## src/rtl/core_pkg.sv

```systemverilog
// Shared core-wide constants and the pipeline controller state encoding.
package core_pkg;

  localparam int unsigned XLEN       = 32;
  localparam int unsigned REG_ADDR_W = 5;

  localparam logic [XLEN-1:0] RESET_ADDR_DEFAULT = 32'h8000_0000;

  typedef enum logic [1:0] {
    StRun       = 2'd0,
    StTrap      = 2'd1,
    StWaitRedir = 2'd2
  } ctrl_state_e;

endpackage

```

## src/rtl/pipeline_ctrl_if.sv

```systemverilog
// Signal bundle between the core datapath (master) and the pipeline controller (slave).
interface pipeline_ctrl_if;
    import core_pkg::*;

    logic                  if_ready_i;
    logic                  mem_busy_i;
    logic [REG_ADDR_W-1:0] id_rs1_i;
    logic [REG_ADDR_W-1:0] id_rs2_i;
    logic                  id_uses_rs1_i;
    logic                  id_uses_rs2_i;
    logic                  ex_valid_i;
    logic [REG_ADDR_W-1:0] ex_rd_i;
    logic                  ex_is_load_i;
    logic                  ex_br_j_taken_i;
    logic [XLEN-1:0]       ex_br_j_addr_i;
    logic                  ex_exception_i;
    logic                  ex_is_mret_i;
    logic [XLEN-1:0]       csr_mtvec_i;
    logic [XLEN-1:0]       csr_mepc_i;

    logic [XLEN-1:0]       pc_o;
    logic                  trap_take_o;
    logic                  if_stall_o;
    logic                  id_stall_o;
    logic                  ex_stall_o;
    logic                  id_flush_o;
    logic                  ex_flush_o;
    logic [1:0]            state_o;

    modport master (
        output if_ready_i, mem_busy_i, id_rs1_i, id_rs2_i, id_uses_rs1_i, id_uses_rs2_i,
               ex_valid_i, ex_rd_i, ex_is_load_i, ex_br_j_taken_i, ex_br_j_addr_i,
               ex_exception_i, ex_is_mret_i, csr_mtvec_i, csr_mepc_i,
        input  pc_o, trap_take_o, if_stall_o, id_stall_o, ex_stall_o, id_flush_o,
               ex_flush_o, state_o
    );

    modport slave (
        input  if_ready_i, mem_busy_i, id_rs1_i, id_rs2_i, id_uses_rs1_i, id_uses_rs2_i,
               ex_valid_i, ex_rd_i, ex_is_load_i, ex_br_j_taken_i, ex_br_j_addr_i,
               ex_exception_i, ex_is_mret_i, csr_mtvec_i, csr_mepc_i,
        output pc_o, trap_take_o, if_stall_o, id_stall_o, ex_stall_o, id_flush_o,
               ex_flush_o, state_o
    );

endinterface

```

## src/rtl/hazard_detect.sv

```systemverilog
// Load-use hazard detection between the decode-stage sources and a load in EX.
module hazard_detect
    import core_pkg::*;
(
    input  logic                  ex_valid,
    input  logic                  ex_is_load,
    input  logic [REG_ADDR_W-1:0] ex_rd,
    input  logic [REG_ADDR_W-1:0] id_rs1,
    input  logic [REG_ADDR_W-1:0] id_rs2,
    input  logic                  id_uses_rs1,
    input  logic                  id_uses_rs2,
    output logic                  load_use
);

    logic rs1_hit;
    logic rs2_hit;

    always_comb begin
        rs1_hit  = id_uses_rs1 && (id_rs1 == ex_rd);
        rs2_hit  = id_uses_rs2 && (id_rs2 == ex_rd);
        // x0 is never a real dependency
        load_use = ex_valid && ex_is_load && (ex_rd != '0) && (rs1_hit || rs2_hit);
    end

endmodule

```

## src/rtl/pipeline_ctrl.sv

```systemverilog
// Fetch PC owner and stall/flush/trap sequencer for the IF/ID/EX pipeline.
module pipeline_ctrl
    import core_pkg::*;
#(
    parameter logic [XLEN-1:0] RESET_ADDR      = RESET_ADDR_DEFAULT,
    parameter logic [XLEN-1:0] TRAP_ALIGN_MASK = 32'hFFFF_FFFC
) (
    input  logic           clk_i,
    input  logic           rst_i,
    pipeline_ctrl_if.slave bus
);

    ctrl_state_e     state_q, state_d;
    logic [XLEN-1:0] pc_q, pc_d;
    logic [XLEN-1:0] redir_q, redir_d;
    logic            pend_q, pend_d;

    logic            load_use;
    logic            redirect;
    logic [XLEN-1:0] redir_target;
    logic            if_stall, id_stall, ex_stall, id_flush, ex_flush, trap_take;

    hazard_detect u_hazard_detect (
        .ex_valid    (bus.ex_valid_i),
        .ex_is_load  (bus.ex_is_load_i),
        .ex_rd       (bus.ex_rd_i),
        .id_rs1      (bus.id_rs1_i),
        .id_rs2      (bus.id_rs2_i),
        .id_uses_rs1 (bus.id_uses_rs1_i),
        .id_uses_rs2 (bus.id_uses_rs2_i),
        .load_use    (load_use)
    );

    // Exceptions take the trap path, so only MRET vs branch decides the redirect target here
    assign redirect     = bus.ex_is_mret_i || bus.ex_br_j_taken_i;
    assign redir_target = bus.ex_is_mret_i ? bus.csr_mepc_i : bus.ex_br_j_addr_i;

    always_comb begin
        state_d   = state_q;
        pc_d      = pc_q;
        redir_d   = redir_q;
        pend_d    = pend_q;
        if_stall  = 1'b0;
        id_stall  = 1'b0;
        ex_stall  = 1'b0;
        id_flush  = 1'b0;
        ex_flush  = 1'b0;
        trap_take = 1'b0;

        unique case (state_q)
            StRun: begin
                if (bus.mem_busy_i) begin
                    if_stall = 1'b1;
                    id_stall = 1'b1;
                    ex_stall = 1'b1;
                end else if (bus.ex_exception_i && bus.ex_valid_i) begin
                    trap_take = 1'b1;
                    id_flush  = 1'b1;
                    ex_flush  = 1'b1;
                    state_d   = StTrap;
                    if (!bus.if_ready_i) pend_d = 1'b1;
                end else if (redirect) begin
                    id_flush = 1'b1;
                    ex_flush = 1'b1;
                    if (bus.if_ready_i) begin
                        pc_d = redir_target;
                    end else begin
                        // Fetch still in flight: park the target until it returns
                        redir_d  = redir_target;
                        pend_d   = 1'b1;
                        if_stall = 1'b1;
                        state_d  = StWaitRedir;
                    end
                end else if (load_use) begin
                    if_stall = 1'b1;
                    id_stall = 1'b1;
                    ex_flush = 1'b1;
                end else if (!bus.if_ready_i) begin
                    if_stall = 1'b1;
                    id_flush = 1'b1;
                end else begin
                    pc_d = pc_q + XLEN'(4);
                end
            end
            StTrap: begin
                id_flush = 1'b1;
                ex_flush = 1'b1;
                if (pend_q && !bus.if_ready_i) begin
                    if_stall = 1'b1;
                end else begin
                    pc_d    = bus.csr_mtvec_i & TRAP_ALIGN_MASK;
                    pend_d  = 1'b0;
                    state_d = StRun;
                end
            end
            StWaitRedir: begin
                id_flush = 1'b1;
                if (!bus.if_ready_i) begin
                    if_stall = 1'b1;
                end else begin
                    pc_d    = redir_q;
                    pend_d  = 1'b0;
                    state_d = StRun;
                end
            end
            default: state_d = StRun;
        endcase
    end

    always_ff @(posedge clk_i or posedge rst_i) begin
        if (rst_i) begin
            state_q <= StRun;
            pc_q    <= RESET_ADDR;
            redir_q <= '0;
            pend_q  <= 1'b0;
        end else begin
            state_q <= state_d;
            pc_q    <= pc_d;
            redir_q <= redir_d;
            pend_q  <= pend_d;
        end
    end

    always_comb begin
        bus.pc_o        = pc_q;
        bus.state_o     = state_q;
        bus.trap_take_o = trap_take;
        bus.if_stall_o  = if_stall;
        bus.id_flush_o  = id_flush;
        bus.ex_flush_o  = ex_flush;
        bus.id_stall_o  = id_stall && !id_flush;
        bus.ex_stall_o  = ex_stall && !ex_flush;
    end

endmodule

```

## src/flat_wrapper.sv

```systemverilog
// flat-port wrapper written by rule: the top's interface ports become plain ports
module pipeline_ctrl_flat import core_pkg::*;
#(
    parameter logic [XLEN-1:0] RESET_ADDR      = RESET_ADDR_DEFAULT,
    parameter logic [XLEN-1:0] TRAP_ALIGN_MASK = 32'hFFFF_FFFC
)
  (clk_i, rst_i, bus_if_ready_i, bus_mem_busy_i, bus_id_rs1_i, bus_id_rs2_i, bus_id_uses_rs1_i, bus_id_uses_rs2_i, bus_ex_valid_i, bus_ex_rd_i, bus_ex_is_load_i, bus_ex_br_j_taken_i, bus_ex_br_j_addr_i, bus_ex_exception_i, bus_ex_is_mret_i, bus_csr_mtvec_i, bus_csr_mepc_i, bus_pc_o, bus_trap_take_o, bus_if_stall_o, bus_id_stall_o, bus_ex_stall_o, bus_id_flush_o, bus_ex_flush_o, bus_state_o);
  pipeline_ctrl_if bus_i ();
  input  logic clk_i;
  input  logic rst_i;
  input wire logic [$bits(bus_i.if_ready_i)-1:0] bus_if_ready_i;
  input wire logic [$bits(bus_i.mem_busy_i)-1:0] bus_mem_busy_i;
  input wire logic [$bits(bus_i.id_rs1_i)-1:0] bus_id_rs1_i;
  input wire logic [$bits(bus_i.id_rs2_i)-1:0] bus_id_rs2_i;
  input wire logic [$bits(bus_i.id_uses_rs1_i)-1:0] bus_id_uses_rs1_i;
  input wire logic [$bits(bus_i.id_uses_rs2_i)-1:0] bus_id_uses_rs2_i;
  input wire logic [$bits(bus_i.ex_valid_i)-1:0] bus_ex_valid_i;
  input wire logic [$bits(bus_i.ex_rd_i)-1:0] bus_ex_rd_i;
  input wire logic [$bits(bus_i.ex_is_load_i)-1:0] bus_ex_is_load_i;
  input wire logic [$bits(bus_i.ex_br_j_taken_i)-1:0] bus_ex_br_j_taken_i;
  input wire logic [$bits(bus_i.ex_br_j_addr_i)-1:0] bus_ex_br_j_addr_i;
  input wire logic [$bits(bus_i.ex_exception_i)-1:0] bus_ex_exception_i;
  input wire logic [$bits(bus_i.ex_is_mret_i)-1:0] bus_ex_is_mret_i;
  input wire logic [$bits(bus_i.csr_mtvec_i)-1:0] bus_csr_mtvec_i;
  input wire logic [$bits(bus_i.csr_mepc_i)-1:0] bus_csr_mepc_i;
  output wire logic [$bits(bus_i.pc_o)-1:0] bus_pc_o;
  output wire logic [$bits(bus_i.trap_take_o)-1:0] bus_trap_take_o;
  output wire logic [$bits(bus_i.if_stall_o)-1:0] bus_if_stall_o;
  output wire logic [$bits(bus_i.id_stall_o)-1:0] bus_id_stall_o;
  output wire logic [$bits(bus_i.ex_stall_o)-1:0] bus_ex_stall_o;
  output wire logic [$bits(bus_i.id_flush_o)-1:0] bus_id_flush_o;
  output wire logic [$bits(bus_i.ex_flush_o)-1:0] bus_ex_flush_o;
  output wire logic [$bits(bus_i.state_o)-1:0] bus_state_o;
  assign bus_i.if_ready_i = bus_if_ready_i;
  assign bus_i.mem_busy_i = bus_mem_busy_i;
  assign bus_i.id_rs1_i = bus_id_rs1_i;
  assign bus_i.id_rs2_i = bus_id_rs2_i;
  assign bus_i.id_uses_rs1_i = bus_id_uses_rs1_i;
  assign bus_i.id_uses_rs2_i = bus_id_uses_rs2_i;
  assign bus_i.ex_valid_i = bus_ex_valid_i;
  assign bus_i.ex_rd_i = bus_ex_rd_i;
  assign bus_i.ex_is_load_i = bus_ex_is_load_i;
  assign bus_i.ex_br_j_taken_i = bus_ex_br_j_taken_i;
  assign bus_i.ex_br_j_addr_i = bus_ex_br_j_addr_i;
  assign bus_i.ex_exception_i = bus_ex_exception_i;
  assign bus_i.ex_is_mret_i = bus_ex_is_mret_i;
  assign bus_i.csr_mtvec_i = bus_csr_mtvec_i;
  assign bus_i.csr_mepc_i = bus_csr_mepc_i;
  assign bus_pc_o = bus_i.pc_o;
  assign bus_trap_take_o = bus_i.trap_take_o;
  assign bus_if_stall_o = bus_i.if_stall_o;
  assign bus_id_stall_o = bus_i.id_stall_o;
  assign bus_ex_stall_o = bus_i.ex_stall_o;
  assign bus_id_flush_o = bus_i.id_flush_o;
  assign bus_ex_flush_o = bus_i.ex_flush_o;
  assign bus_state_o = bus_i.state_o;
  pipeline_ctrl #(.RESET_ADDR(RESET_ADDR), .TRAP_ALIGN_MASK(TRAP_ALIGN_MASK)) u_core (.clk_i(clk_i), .rst_i(rst_i), .bus(bus_i));
endmodule
```

## config.mk

```make
export PLATFORM = ihp-sg13g2
export DESIGN_NAME = pipeline_ctrl_flat
export DESIGN_NICKNAME = d
export VERILOG_FILES = /design/src/rtl/core_pkg.sv /design/src/rtl/pipeline_ctrl_if.sv /design/src/rtl/hazard_detect.sv /design/src/rtl/pipeline_ctrl.sv /design/src/flat_wrapper.sv
export SDC_FILE = /design/constraint.sdc
export NUM_CORES = 1
export LEC_CHECK = 0
export ABC_AREA = 1
export BUFFER_PORTS_ARGS = -buffer_cell sg13g2_buf_1
export CAP_MARGIN = 20
export CORE_ASPECT_RATIO = 1.75
export CORE_MARGIN = 17
export CORE_UTILIZATION = 40
export CTS_CLUSTER_DIAMETER = 30
export DETAILED_ROUTE_END_ITERATION = 10
export GPL_ROUTABILITY_DRIVEN = 0
export MAX_ROUTING_LAYER = Metal4
export PLACE_DENSITY = 0.65
export SLEW_MARGIN = 10
export SYNTH_ARGS = -nofsm -noshare
export SYNTH_HDL_FRONTEND = slang
export SYNTH_HIERARCHICAL = 1
export SYNTH_SLANG_ARGS = --single-unit
```

## constraint.sdc

```tcl
create_clock -name clk_i -period 4.4 [get_ports clk_i]
set_input_delay 1.1 -clock clk_i [delete_from_list [all_inputs] [get_ports clk_i]]
set_output_delay 1.1 -clock clk_i [all_outputs]
set_load 0.1 [all_outputs]
```

# Word level (Yosys, flattened, before mapping)
# Cells that the tools add are included.
# op_classes
n_bitwise,3
reduce_logical,22
n_addsub,1
mux,50
eq_ne,13
# ops
operator,count
32-bit two-way mux,9
32-bit one-hot mux with 3 select lines,1
"32-bit by 3-bit adder with 32-bit output, second input constant",1
1-bit two-way mux,29
5-bit AND reduction,3
2-bit two-way mux,6
5-bit == test,2
1-bit logical AND,9
"2-bit inequality test, second input constant",4
8-bit AND reduction,1
"3-bit by 2-bit inequality test with 1-bit output, second input constant",2
"3-bit inequality test, second input constant",2
1-bit one-hot mux with 3 select lines,2
2-bit one-hot mux with 3 select lines,1
5-bit nonzero test,1
1-bit one-hot mux with 2 select lines,2
1-bit logical NOT,3
"3-bit by 1-bit inequality test with 1-bit output, second input constant",1
1-bit NOT,3
3-bit nonzero test,1
"2-bit by 1-bit == test with 1-bit output, second input constant",1
"2-bit == test, second input constant",1
2-bit logical NOT,1
1-bit logical OR,2
2-bit OR reduction,1
# totals
regBits,67
output_inout_bits,40
input_bits,122
wordCells,93

# Logic depth before layout (Yosys ltp)
# logic_depth
ltp_word,11
ltp_mapped,17
mapped_depth_nobuf,17

# By module
# Netlist, hierarchy kept.
# by_module_without_submodules
module,area_per_inst_um2,n_inst,cells_per_inst
pipeline_ctrl,7348.3,1,525
hazard_detect,368.3,1,38

# Worst setup path after synthesis
# No wires, ideal clock.
# synth_path
kind,input to output
startpoint,input bus_ex_rd_i[4]
endpoint,output bus_if_stall_o
slack_ps,968
required_time_ps,3300
stages,6
arrival_ps,2332
cell_sequence,xor2_1 nor2b_2 nand3_1 a21oi_1 a21oi_1 o21ai_1
# synth_via
elab_chain_cells,9
elab_cells_between_ends,13
# synth_lines
item,line_no,rtl
start: declaration,flat_wrapper.sv:18,input wire logic [$bits(bus_i.ex_rd_i)-1:0] bus_ex_rd_i;
"5-bit == test, on equally long branches","hazard_detect.sv:19, hazard_detect.sv:20",
"1-bit logical AND, on equally long branches","hazard_detect.sv:19, hazard_detect.sv:20",
1-bit logical OR,hazard_detect.sv:22,load_use = ex_valid && ex_is_load && (ex_rd != '0) && (rs1_hit || rs2_hit);
1-bit logical AND *,hazard_detect.sv:22,
via u_core.load_use,pipeline_ctrl.sv:18,logic load_use;
1-bit two-way mux *,pipeline_ctrl.sv:74,end else if (load_use) begin
1-bit two-way mux *,pipeline_ctrl.sv:62,end else if (redirect) begin
1-bit two-way mux *,pipeline_ctrl.sv:56,end else if (bus.ex_exception_i && bus.ex_valid_i) begin
1-bit two-way mux *,pipeline_ctrl.sv:52,if (bus.mem_busy_i) begin
1-bit one-hot mux with 3 select lines *,pipeline_ctrl.sv:50,unique case (state_q)
end: declaration,flat_wrapper.sv:28,output wire logic [$bits(bus_i.if_stall_o)-1:0] bus_if_stall_o;
# Mark *: on every way through the listed nets, which the timed path passes. The rest lies on a longest branch.

# Worst setup path in the final report
# Ends and elaborated chain as after synthesis.

==> flow_summary.yaml <==
outcome:
  status: "finished with violations"
  violations: "fanout limit"
worst_setup_path:
  cp-end-kind: "primary output"
  slowest_delay_ns: 0.37
  crit_slowest_cell: "buf_1"
  timing_worst_setup_path_type: "input port to primary output"
  startpoint_type: "input port"
  critPathRequiredTime_ns: 3.30
  critical_path_buf_inv_count: 3
  cp.arrival_ns: 2.35
  path_cells: "buf_1 -> inv_2 -> nand2_2 -> nand2_2 -> nor2_1 -> nand3_1 -> a21oi_1 -> a21oi_1 -> o21ai_1 -> buf_1"
  critPathTopFamily: "buffers and inverters"
  cp_max_fo: 4
timing:
  drv_slew: 0
  tightest_slew_ns: 0.450
  slew_headroom: 0.821
  setup-violations-final: 0
  finalSetupTns_ns: 0
  worst_slack_ns: 0.947
  hold_viol: 0
  drv_fanout: 1
  fmax_mhz: 290
  rsz0062_at_grt: "false"
  fin_crit_sh: 0.785
  finalCriticalPeriod_ns: 3.45
  finClkSkew_ns: 0.00617
synth:
  synth_area_leaders: "dfrbpq_1 (43%), o21ai_1 (9.5%), nand2_1 (7.2%)"
  synthCells: 563
  synth_compound_area_frac: 0.194
  synth_xor_area_frac: 0.0150
  synthSimpleGateAreaFrac: 0.251
  yosysWarnings: 5
  synthMuxAreaShare: 0.0329
  synth_nets: 685
  synth-seq-area-share: 0.425
  synth_top_area_cell: "dfrbpq_1"
  synth.distinct_cells: 26
  synthFlopType: "dfrbpq_1"
  synth_area_um2: 7720
  yosys_register_bits: 67
  synth.avg_cell_area_um2: 13.7
  synth_top_area_share: 0.425
  synth_comb_area_leader: "simple AND/OR/NAND/NOR gates"
floorplanning:
  rows: 48
  taps: 0
  die_area_um2: 30300
  die_y_um: 218
  start_util: 0.407
  die_w_um: 139
  fp.coreArea_um2: 19000
  num_io_pins: 162
clocking:
  cts_htree_levels: 4
  post-cts-setup-buffers: 0
  clockBufferDepth: 2
  clk_pin_slew_ns: 0.03
  cts_tree: "done"
  cts_sinks: 67
  numCtsBuffers: 17
  cts_root_buffer: "buf_8"
  clock_latency_ns: 0.30
  cts_hold_buf: 0
  cts_resized: 0
detailed_routing:
  drt_pass1_iterations: 4
  drc: 0
  wl_mm: 19.7
  post_drt_via_cell_ratio: 5.88
  drt_iter0_markers: 221
  avgRoutedWirePerCell_um: 25.5
  dr_total_vias: 4543
  ant_nets: 0
power_and_ir_drop:
  pwr_density_cell_nw_per_um2: 302
  p_leak_nw: 622
  power.ir.vdd_worst_mv: 2.93
placed_design:
  pre_cts_slack_ns: 0.960
  dp_hpwl_mm: 16.4
  port_buffers: 159
  placed_cell_area_um2: 9000
global_routing:
  first_global_vias: 4504
  antenna_found_initial: 0
  grt_max_degree: 17
  grt_pass1_wl_mm: 30.1
  overflow: 0
  globalRouteTotalUtil: 0.123
cells_and_area:
  fin_area_um2: 9820
  area_growth_pct: 27.2
  fin_nets: 883
  layout-drive-gt1-share: 0.0557
  num_antenna_cells: 0
hold_path:
  worstHoldPathType: "flop to flop"
flow_run:
  cap_viol_max_count: 0
stage by stage:
step | cells | power (mW) | hold slack, ns | util
finish | 772 | 2.96 | 0.289 | 0.517
CTS | 772 | 2.98 | 0.292 | 0.517
floorplan | 563 | 1.98 | 0.268 | -
global placement | 742 | 2.17 | 0.278 | 0.474
detailed placement | 742 | 2.19 | 0.283 | 0.474
global route | 772 | 3.09 | 0.304 | 0.517
path summary, 6_finish.rpt:
path,to,slack (ns),from,cells past startpoint
max,bus_if_stall_o,0.95,bus_ex_rd_i[4],10
min,u_core/redir_q[22],0.29,u_core/redir_q[22],2
max reg2reg,u_core/bus.pc_o[31],1.55,u_core/bus.pc_o[3],17
min reg2reg,u_core/redir_q[22],0.29,u_core/redir_q[22],2
max in group asynchronous,u_core/bus.pc_o[7],2.41,rst_i,6
min in group asynchronous,u_core/redir_q[20],1.03,rst_i,2
flip-flops by register name (all words and copies together) (netlist names):
| register | count |
|---|---|
| u_core/pend_q | 1 |
| u_core/bus.state_o | 2 |
| u_core/redir_q | 32 |
| u_core/bus.pc_o | 32 |
area by class of cell:
type	instances	area, um2
clock buffers	17	749
repair buffers	210	1520
inverters	67	385
clock inverters	13	70.8
multi-input cells	398	3800
fillers	1138	9170
flip-flops and latches	67	3280
logic make-up after synthesis:
| group | count (synthesis) |
|---|---|
| AOI/OAI and AO/OA | 152 |
| xor gates and xnor gates | 8 |
| buffers and inverters | 98 |
| DFF | 67 |
| muxes | 14 |
| and+or+nand+nor | 224 |
layer usage:
metal   track usage  vias up  wire (um)
Metal5            -        -          0
Metal4            0        0        781
Metal3        0.130      136       8450
Metal2        0.238     2032      10500
Metal1            -     2375          -
synth_stat cells (10+ instances only):
cell,number
a21oi_1,16
a22oi_1,49
and3_1,12
buf_1,28
dfrbpq_1,67
inv_1,60
mux2_1,14
nand2_1,77
nand2_2,10
nand2b_1,34
nand3_1,32
nor2_1,43
o21ai_1,81
worst reg2reg max path: cells and delay by family (launching register included):
| family | cells | stage delay [ns] |
|---|---|---|
| flops | 1 | 0.22 |
| simple gates | 17 | 2.53 |
cells in the final DEF, fill, tap and decap left out, drive strengths merged:
master,Yosys,final
nor3,7,7
a21oi,16,16
and3,12,12
nor2b,2,2
nand3,32,32
o21ai,81,81
nand2b,34,34
a22oi,49,49
mux2,14,14
nand4,4,4
xnor2,2,2
nor2,45,45
inv,67,80
buf,31,227
xor2,6,6
nand2,87,87
dfrbpq,67,67
a221oi,6,6
and2,1,1
power by group:
group	internal, mW	switching [mW]
clock network	0.552	0.225
registers	1.11	0.0956
logic	0.212	0.761
No activity file was read; power rests on OpenSTA's default activity.
